File: src/rtl/fft_pkg.sv
// fft_pkg: shared widths, sample record and fixed-point helpers for the FFT butterfly datapath.
package fft_pkg;

  localparam int FFT_DATA_W = 16;
  localparam int FFT_TW_W   = 16;

  typedef struct packed {
    logic signed [FFT_DATA_W-1:0] re;
    logic signed [FFT_DATA_W-1:0] im;
  } cplx_t;

  // Helpers use a 64-bit signed carrier so every intermediate width of the datapath fits.
  function automatic logic signed [63:0] round_shr(input logic signed [63:0] v, input int sh);
    return (v + (64'sd1 <<< (sh - 1))) >>> sh;
  endfunction

  function automatic logic sat_hit(input logic signed [63:0] v, input int w);
    logic signed [63:0] hi;
    logic signed [63:0] lo;
    hi = (64'sd1 <<< (w - 1)) - 64'sd1;
    lo = -(64'sd1 <<< (w - 1));
    return (v > hi) || (v < lo);
  endfunction

  function automatic logic signed [63:0] sat_clamp(input logic signed [63:0] v, input int w);
    logic signed [63:0] hi;
    logic signed [63:0] lo;
    hi = (64'sd1 <<< (w - 1)) - 64'sd1;
    lo = -(64'sd1 <<< (w - 1));
    if (v > hi) begin
      return hi;
    end
    if (v < lo) begin
      return lo;
    end
    return v;
  endfunction

endpackage

File: src/rtl/fft_butterfly_dp_cmul.sv
// fft_cmul: pipeline stage S2, registered complex product P = W*B rounded half-up by TW_W-1 bits.
// A is carried alongside so it stays aligned with its product.
module fft_cmul
  import fft_pkg::*;
#(
  parameter int DATA_W = FFT_DATA_W,
  parameter int TW_W   = FFT_TW_W
) (
  input  logic              clk,
  input  logic              rst,
  input  logic              en,
  input  logic              in_valid,
  input  logic [DATA_W-1:0] a_re,
  input  logic [DATA_W-1:0] a_im,
  input  logic [DATA_W-1:0] b_re,
  input  logic [DATA_W-1:0] b_im,
  input  logic [TW_W-1:0]   w_re,
  input  logic [TW_W-1:0]   w_im,
  output logic              out_valid,
  output logic [DATA_W-1:0] a_re_o,
  output logic [DATA_W-1:0] a_im_o,
  output logic [DATA_W+1:0] p_re,
  output logic [DATA_W+1:0] p_im
);

  localparam int MW = DATA_W + TW_W;
  localparam int SW = DATA_W + 2;

  logic signed [MW-1:0] m_rr, m_ii, m_ri, m_ir;
  logic signed [MW:0]   pf_re, pf_im;
  logic                 load;
  logic                 valid_q, valid_d;
  logic [DATA_W-1:0]    a_re_q, a_re_d, a_im_q, a_im_d;
  logic [SW-1:0]        p_re_q, p_re_d, p_im_q, p_im_d;

  always_comb begin
    m_rr    = MW'($signed(b_re)) * MW'($signed(w_re));
    m_ii    = MW'($signed(b_im)) * MW'($signed(w_im));
    m_ri    = MW'($signed(b_re)) * MW'($signed(w_im));
    m_ir    = MW'($signed(b_im)) * MW'($signed(w_re));
    pf_re   = (MW+1)'(m_rr) - (MW+1)'(m_ii);
    pf_im   = (MW+1)'(m_ri) + (MW+1)'(m_ir);
    load    = en & in_valid;
    valid_d = en ? in_valid : valid_q;
    a_re_d  = load ? a_re : a_re_q;
    a_im_d  = load ? a_im : a_im_q;
    // Full-scale -1 * -1 rounds to +2^(DATA_W), which still fits in DATA_W+2 signed bits.
    p_re_d  = load ? SW'(round_shr(64'(pf_re), TW_W - 1)) : p_re_q;
    p_im_d  = load ? SW'(round_shr(64'(pf_im), TW_W - 1)) : p_im_q;
  end

  always_ff @(posedge clk or posedge rst) begin
    if (rst) begin
      valid_q <= 1'b0;
      a_re_q  <= '0;
      a_im_q  <= '0;
      p_re_q  <= '0;
      p_im_q  <= '0;
    end else begin
      valid_q <= valid_d;
      a_re_q  <= a_re_d;
      a_im_q  <= a_im_d;
      p_re_q  <= p_re_d;
      p_im_q  <= p_im_d;
    end
  end

  assign out_valid = valid_q;
  assign a_re_o    = a_re_q;
  assign a_im_o    = a_im_q;
  assign p_re      = p_re_q;
  assign p_im      = p_im_q;

endmodule

File: src/rtl/fft_butterfly_dp.sv
// fft_butterfly_dp: three-stage radix-2 DIT butterfly, X = A + W*B and Y = A - W*B, valid/ready on both sides.
// Define FFT_BFLY_SCALE_EN to halve the S3 sums with round-half-up before saturation.
module fft_butterfly_dp
  import fft_pkg::*;
#(
  parameter int DATA_W = FFT_DATA_W,
  parameter int TW_W   = FFT_TW_W
) (
  input  logic              clk,
  input  logic              rst,
  input  logic              in_valid,
  output logic              in_ready,
  input  logic [DATA_W-1:0] a_re,
  input  logic [DATA_W-1:0] a_im,
  input  logic [DATA_W-1:0] b_re,
  input  logic [DATA_W-1:0] b_im,
  input  logic [TW_W-1:0]   w_re,
  input  logic [TW_W-1:0]   w_im,
  output logic              out_valid,
  input  logic              out_ready,
  output logic [DATA_W-1:0] x_re,
  output logic [DATA_W-1:0] x_im,
  output logic [DATA_W-1:0] y_re,
  output logic [DATA_W-1:0] y_im,
  input  logic              clr_ovf,
  output logic              ovf
);

  localparam int SW = DATA_W + 2;

  logic en, load1, load3;

  logic              v1_q, v1_d;
  logic [DATA_W-1:0] a1_re_q, a1_re_d, a1_im_q, a1_im_d;
  logic [DATA_W-1:0] b1_re_q, b1_re_d, b1_im_q, b1_im_d;
  logic [TW_W-1:0]   w1_re_q, w1_re_d, w1_im_q, w1_im_d;

  logic              v2;
  logic [DATA_W-1:0] a2_re, a2_im;
  logic [SW-1:0]     p2_re, p2_im;

  logic signed [SW-1:0] sum_s [4];
  logic signed [63:0]   scaled [4];
  logic [DATA_W-1:0]    res [4];
  logic                 sat_any;

  logic              v3_q, v3_d;
  logic [DATA_W-1:0] x_re_q, x_re_d, x_im_q, x_im_d;
  logic [DATA_W-1:0] y_re_q, y_re_d, y_im_q, y_im_d;
  logic              ovf_q, ovf_d;

  // Single global advance: the whole pipe freezes only while a result waits on the consumer.
  assign en = ~v3_q | out_ready;

  always_comb begin
    load1   = en & in_valid;
    v1_d    = en ? in_valid : v1_q;
    a1_re_d = load1 ? a_re : a1_re_q;
    a1_im_d = load1 ? a_im : a1_im_q;
    b1_re_d = load1 ? b_re : b1_re_q;
    b1_im_d = load1 ? b_im : b1_im_q;
    w1_re_d = load1 ? w_re : w1_re_q;
    w1_im_d = load1 ? w_im : w1_im_q;
  end

  always_ff @(posedge clk or posedge rst) begin
    if (rst) begin
      v1_q    <= 1'b0;
      a1_re_q <= '0;
      a1_im_q <= '0;
      b1_re_q <= '0;
      b1_im_q <= '0;
      w1_re_q <= '0;
      w1_im_q <= '0;
    end else begin
      v1_q    <= v1_d;
      a1_re_q <= a1_re_d;
      a1_im_q <= a1_im_d;
      b1_re_q <= b1_re_d;
      b1_im_q <= b1_im_d;
      w1_re_q <= w1_re_d;
      w1_im_q <= w1_im_d;
    end
  end

  fft_cmul #(
    .DATA_W (DATA_W),
    .TW_W   (TW_W)
  ) u_cmul (
    .clk       (clk),
    .rst       (rst),
    .en        (en),
    .in_valid  (v1_q),
    .a_re      (a1_re_q),
    .a_im      (a1_im_q),
    .b_re      (b1_re_q),
    .b_im      (b1_im_q),
    .w_re      (w1_re_q),
    .w_im      (w1_im_q),
    .out_valid (v2),
    .a_re_o    (a2_re),
    .a_im_o    (a2_im),
    .p_re      (p2_re),
    .p_im      (p2_im)
  );

  assign sum_s[0] = SW'($signed(a2_re)) + $signed(p2_re);
  assign sum_s[1] = SW'($signed(a2_im)) + $signed(p2_im);
  assign sum_s[2] = SW'($signed(a2_re)) - $signed(p2_re);
  assign sum_s[3] = SW'($signed(a2_im)) - $signed(p2_im);

  always_comb begin
    sat_any = 1'b0;
    for (int i = 0; i < 4; i++) begin
`ifdef FFT_BFLY_SCALE_EN
      scaled[i] = round_shr(64'(sum_s[i]), 1);
`else
      scaled[i] = 64'(sum_s[i]);
`endif
      res[i]  = DATA_W'(sat_clamp(scaled[i], DATA_W));
      sat_any = sat_any | sat_hit(scaled[i], DATA_W);
    end
  end

  // A saturation landing in S3 beats a simultaneous clear so no overflow event is lost.
  always_comb begin
    load3  = en & v2;
    v3_d   = en ? v2 : v3_q;
    x_re_d = load3 ? res[0] : x_re_q;
    x_im_d = load3 ? res[1] : x_im_q;
    y_re_d = load3 ? res[2] : y_re_q;
    y_im_d = load3 ? res[3] : y_im_q;
    ovf_d  = (load3 & sat_any) | (ovf_q & ~clr_ovf);
  end

  always_ff @(posedge clk or posedge rst) begin
    if (rst) begin
      v3_q   <= 1'b0;
      x_re_q <= '0;
      x_im_q <= '0;
      y_re_q <= '0;
      y_im_q <= '0;
      ovf_q  <= 1'b0;
    end else begin
      v3_q   <= v3_d;
      x_re_q <= x_re_d;
      x_im_q <= x_im_d;
      y_re_q <= y_re_d;
      y_im_q <= y_im_d;
      ovf_q  <= ovf_d;
    end
  end

  assign in_ready  = en & ~rst;
  assign out_valid = v3_q;
  assign x_re      = x_re_q;
  assign x_im      = x_im_q;
  assign y_re      = y_re_q;
  assign y_im      = y_im_q;
  assign ovf       = ovf_q;

endmodule
File: config.mk
export PLATFORM = ihp-sg13g2
export DESIGN_NAME = fft_butterfly_dp
export DESIGN_NICKNAME = d
export VERILOG_FILES = /design/src/rtl/fft_pkg.sv /design/src/rtl/fft_butterfly_dp_cmul.sv /design/src/rtl/fft_butterfly_dp.sv
export SDC_FILE = /design/constraint.sdc
export NUM_CORES = 2
export LEC_CHECK = 0
export BUFFER_PORTS_ARGS = -buffer_cell sg13g2_buf_2
export CORE_MARGIN = 20
export CORE_UTILIZATION = 50
export CTS_CLUSTER_DIAMETER = 50
export DETAILED_ROUTE_END_ITERATION = 16
export PLACE_DENSITY_LB_ADDON = 0.08
export SLEW_MARGIN = 20
export SYNTH_ARGS = -nofsm -noshare
export SYNTH_HDL_FRONTEND = slang
export SYNTH_SLANG_ARGS = --single-unit
File: constraint.sdc
create_clock -name clk -period 8.82 [get_ports clk]
set_input_delay 0.882 -clock clk [delete_from_list [all_inputs] [get_ports clk]]
set_output_delay 0.882 -clock clk [all_outputs]
set_load 0.02 [all_outputs]
Word level (Yosys, flattened, before mapping)
Cells that the tools add are included.
W data, S select, Z words.
{"block": "op_classes", "addsub": 8, "multipliers": 4, "order_cmp": 8, "mux": 28, "bitwise_logic": 14, "n_reduce_logical": 4}
{"op": "$mux W16", "n": 16}
{"op": "$mul A16 B16 Y32", "n": 4}
{"op": "$gt A18 B16 Y1 const B", "n": 4}
{"op": "$lt A18 B16 Y1 const B", "n": 4}
{"op": "$add A33 B16 Y33 const B", "n": 2}
{"op": "$add A16 B18 Y18", "n": 2}
{"op": "$sub A16 B18 Y18", "n": 2}
{"op": "$add A32 B32 Y33", "n": 1}
{"op": "$sub A32 B32 Y33", "n": 1}
{"op": "$mux W1", "n": 12}
{"op": "$and A1 B1 Y1", "n": 6}
{"op": "$or A1 B1 Y1", "n": 5}
{"op": "$logic_or A1 B1 Y1", "n": 4}
{"op": "$not A1 Y1", "n": 3}
{"block": "totals", "register_bits": 232, "out_inout_bits": 67}

Depth between registers and ports, before layout
{"block": "depth", "word_depth": 8, "ltp_mapped": 47, "ltp_nobuf": 33}

By module
A second synthesis with hierarchy kept.
{"block": "unflattened", "cells_unflattened": 11975, "area_unflattened_um2": 132679.7}
{"module": "fft_cmul", "instances": 1, "cells_per_inst": 10885, "area_per_inst_um2": 115147.7}
{"module": "fft_butterfly_dp", "instances": 1, "cells_per_inst": 1090, "area_per_inst_um2": 17532.1}

Worst setup path before layout
OpenSTA, ideal clock, no wires.
{"block": "synth_timing", "path_type": "input -> output", "from": "in rst", "to": "out in_ready", "arrival_ns": 4.742, "setup_slack_ns": 3.196, "cell_stages": 2, "path_cell_list": "inv_1 -> and2_1"}
{"block": "synth_between", "elab_chain_cells": 2}
{"item": "from (decl)", "line": "fft_butterfly_dp.sv:10", "rtl": "input logic rst,"}
{"item": "$not A1 Y1", "line": "fft_butterfly_dp.sv:154", "rtl": "assign in_ready = en & ~rst;"}
{"item": "$and A1 B1 Y1", "line": "fft_butterfly_dp.sv:154"}
{"item": "to (decl)", "line": "fft_butterfly_dp.sv:12", "rtl": "output logic in_ready,"}
Every way passes these cells.

Worst setup path after layout
{"block": "layout_timing", "from": "reg w1_re_q[2]", "to": "reg u_cmul.p_im_q[16] (netlist: u_cmul.p_im[16])"}
{"block": "layout_between", "elab_chain_cells": 3}
{"item": "from (decl)", "line": "fft_butterfly_dp.sv:36", "rtl": "logic [TW_W-1:0] w1_re_q, w1_re_d, w1_im_q, w1_im_d;"}
{"item": "from (signal assigned)", "line": "fft_butterfly_dp.sv:81", "rtl": "w1_re_q <= w1_re_d;"}
{"item": "$mul A16 B16 Y32", "line": "fft_butterfly_dp_cmul.sv:40", "rtl": "m_ir = MW'($signed(b_im)) * MW'($signed(w_re));"}
{"item": "$add A32 B32 Y33", "line": "fft_butterfly_dp_cmul.sv:42", "rtl": "pf_im = (MW+1)'(m_ri) + (MW+1)'(m_ir);"}
{"item": "$add A33 B16 Y33", "line": "fft_pkg.sv:14", "rtl": "return (v + (64'sd1 <<< (sh - 1))) >>> sh;"}
{"item": "to (signal assigned)", "line": "fft_butterfly_dp_cmul.sv:64", "rtl": "p_im_q <= p_im_d;"}
{"item": "to (decl)", "line": "fft_butterfly_dp_cmul.sv:34", "rtl": "logic [SW-1:0] p_re_q, p_re_d, p_im_q, p_im_d;"}
Every way passes these cells.
A chain may end at the register's enable or synchronous reset.

==> impl_results.md <==
- CTS Buffer Depth: 3
- Critical Path Max Stage Delay: 0.46 ns
- Startpoint-to-endpoint class of the critical path: reg2reg
- Ys Warns: 1
- Relative slew margins: 69.78%
- Critical-path maximum fanout: 8
- Dpl cell area: 0.1212 mm2
- Final Cell Area: 0.1243 mm2
- Global-route wire length before repair: 495.3 mm
- Prevailing post-synth register cell: sg13g2_dfrbpq_1
- Cell count after synthesis: 11520
- Net Count, Synth: 11620
- Transition at the pin with the smallest max-transition slack: 0.7577 ns
- Setup repair after global routing missed its margin: false
- Clock skew: 0.02502 ns
- Via count: 73960
- Crit share post-route: 81.72%
- CTS tree: done
- Non-filler cells, final: 11140
- Length of the first detailed-routing pass in iterations: 5
- Clock latency reported for the late side of the worst-skew pair: 0.31 ns
- Kind of end point of the critical path: flop
- Width of the die: 544.5 um
- Diodes inserted: 0
- Share of synthesized area occupied by flip-flops and latches: 8.930%
- Iter 0 DRT Violations: 5223
- Via count of the first global-routing pass: 68090
- Pins over their fanout limit: 0
- Slowest cell on the critical path: sg13g2_a221oi_1
- Number of filler cells placed in the layout: 15860
- Clock transition at path regs: 0.02 ns
- Core Region: 0.2515 mm2
- Total of max-cap violations: 0
- Accumulated negative setup slack: 0 ns
- Global-route congestion overflow total: 0
- WHS Path Cells: 2
- Mean instance size in the synthesized netlist: 11.05 um2
- Final-report max-slew violation count: 0
- Post-synthesis cell type with the largest combined area: sg13g2_xnor2_1
- DP Wirelength: 290.7 mm
- Hold crit path type: reg2reg
- Sum of routed wire length over all layers: 339.3 mm
- Antenna violations before repair: 2
- Count leader, synth: sg13g2_xnor2_1
- TAP cells: 0
- Reg-to-reg setup timing slack: 1.61 ns
- Port buffer count: 167
- Effective utilization at floorplan: 50.61%
- Layout net count: 11210
- Fraction of layout instances using a drive strength above 1: 2.550%
- Min Tclk post-route: 7.208 ns
- Top-Level Pins: 168
- Overall die height: 544.5 um
- Placer's final routability congestion estimate: 0.5432
- Routed WL per cell: 30.47 um
- H-tree levels: 3
- Final hold viol count: 0
- Hold buffers post-CTS: 0
- Cell repeated most along the worst path: sg13g2_o21ai_1
- Synthesized flop and latch total: 232
- Relative area change from synthesis to final layout: -2.328%
- Root buf cell: sg13g2_buf_16
- Post-detailed-route DRC marker count: 0
- Remaining number of nets flagged by the antenna check after routing: 0
- Portion of synthesized cell area occupied by the leading cell type: 21.18%
- Placed Instances: 11060
- Logic depth of the worst register-to-register path: 36
- Cells taking the most area after synthesis: sg13g2_xnor2_1, sg13g2_nand2_1, sg13g2_dfrbpq_1
- Critical path startpoint category: flop
- Pin count of the biggest net entering global routing: 9
- Most numerous cell types in the synthesized netlist: sg13g2_xnor2_1, sg13g2_nand2_1, sg13g2_o21ai_1
- Critical path startpoint: w1_re_q[2]
- Endpoint of the worst setup timing path: u_cmul.p_im[16]
- Die Outline Area: 0.2965 mm2
- Post-Syn Area: 0.1273 mm2
- Arrival time at the worst endpoint: 7.39 ns
- Endpoint of the worst register-to-register path: u_cmul.p_im[16]
- Clock sink total: 232
- Total global routing track utilization: 14.19%
- Total setup buffers inserted after CTS: 0
- Post-cts repair resize count: 0
- Post-synth cell types: 37
- Number of buffers inserted during clock tree synthesis: 52
- Beginning of the worst register-to-register path: w1_re_q[2]
- Core Rows: 132
- Final-report setup violation count: 0
- Fmax achieved: 138.7 MHz
- Data required time at the worst endpoint: 9.00 ns
- Avg Vias per Cell: 6.640
- Status: completed
## cell families (layout without fill, tap and decap cells)
group,Yosys count,in the layout,synth area share [%]
multiplexers,246,246,3.538
buffers and inverters,1669,1284,11.54
AO/OA/AOI/OAI,2598,2598,20.24
XOR/XNOR,2425,2425,27.66
flip-flops,232,232,8.930
AND/OR/NAND/NOR,4353,4353,28.09
## worst max-delay path, delay by kind of cell, from the launching register on
| family | cells | cell delay (ns) |
|---|---|---|
| buffers and inverters | 4 | 1.07 |
| XOR/XNOR | 7 | 1.18 |
| AO/OA/AOI/OAI | 21 | 4.09 |
| flip-flops | 1 | 0.19 |
| AND/OR/NAND/NOR | 4 | 0.52 |
## placed cells by master (no fill, tap or decap), types with 5 or more instances in the layout
cell type	count
sg13g2_nand4_1	161
sg13g2_a22oi_1	269
sg13g2_nor4_2	5
sg13g2_a21o_1	284
sg13g2_and4_1	17
sg13g2_nand2b_1	207
sg13g2_nor3_1	148
sg13g2_buf_2	177
sg13g2_nand2_2	6
sg13g2_nand3_1	213
sg13g2_nand2_1	1800
sg13g2_dfrbpq_1	232
sg13g2_nor2b_1	154
sg13g2_buf_16	65
sg13g2_or4_1	7
sg13g2_nor2_1	861
sg13g2_buf_1	747
sg13g2_and2_1	315
sg13g2_o21ai_1	1199
sg13g2_a21oi_1	720
sg13g2_xor2_1	568
sg13g2_nand3b_1	37
sg13g2_a221oi_1	116
sg13g2_xnor2_1	1857
sg13g2_or3_1	45
sg13g2_or2_1	275
sg13g2_mux2_1	244
sg13g2_nor4_1	43
sg13g2_inv_1	275
sg13g2_and3_1	58
sg13g2_inv_2	9
sg13g2_a21oi_2	9
## per-layer routing
metal   wire, um  up-vias  share of wire (%)  global-route usage [%]
Metal3    157700     2966                 46                   24.19
Metal5       749        -               0.22                 0.03291
Metal1         -    36870                  -                       -
Metal2    156400    34050                 46                   32.23
Metal4     24520       67                7.2                   1.112
## registers in the layout (all words and copies together), names as in the netlist, 16 cells and up
| name | count |
|---|---|
| x_re | 16 |
| u_cmul.a_im_o | 16 |
| u_cmul.p_re | 18 |
| x_im | 16 |
| b1_im_q | 16 |
| u_cmul.p_im | 18 |
| y_im | 16 |
| w1_im_q | 16 |
| a1_re_q | 16 |
| y_re | 16 |
| u_cmul.a_re_o | 16 |
| a1_im_q | 16 |
| b1_re_q | 16 |
| w1_re_q | 16 |
## worst min path at each step
stage | start | endpoint | slack (ns)
final | x_im[15] | x_im[15] | 0.28
after floorplan | u_cmul.out_valid | out_valid | 0.27
after global placement | x_re[15] | x_re[15] | 0.27
after CTS | x_re[15] | x_re[15] | 0.29
after global routing | y_im[15] | y_im[15] | 0.30
after detailed placement | x_re[15] | x_re[15] | 0.28
## area by class of cell
type,count,area [um2],share of cell area [%]
clock buffers,69,3043,2.448
flip-flops and latches,232,11370,9.142
repair buffers,925,7042,5.664
multi-input cells,9622,101200,81.42
clock inverters,12,117.9,0.09487
inverters,278,1524,1.226
## metrics by stage
stage                     hold WS, ns  setup slack, ns  util, %
final                          0.2811            1.612    49.44
after global routing           0.2972            1.001    49.44
after CTS                      0.2854            1.698    49.44
after detailed placement       0.2785            1.636    48.18
after global placement         0.2741            1.790    48.18
after floorplan                0.2728            3.196        -
Power is left out: the tool's default activity adds up to more than one toggle a clock period on the data nets, which glitch-free logic cannot reach.
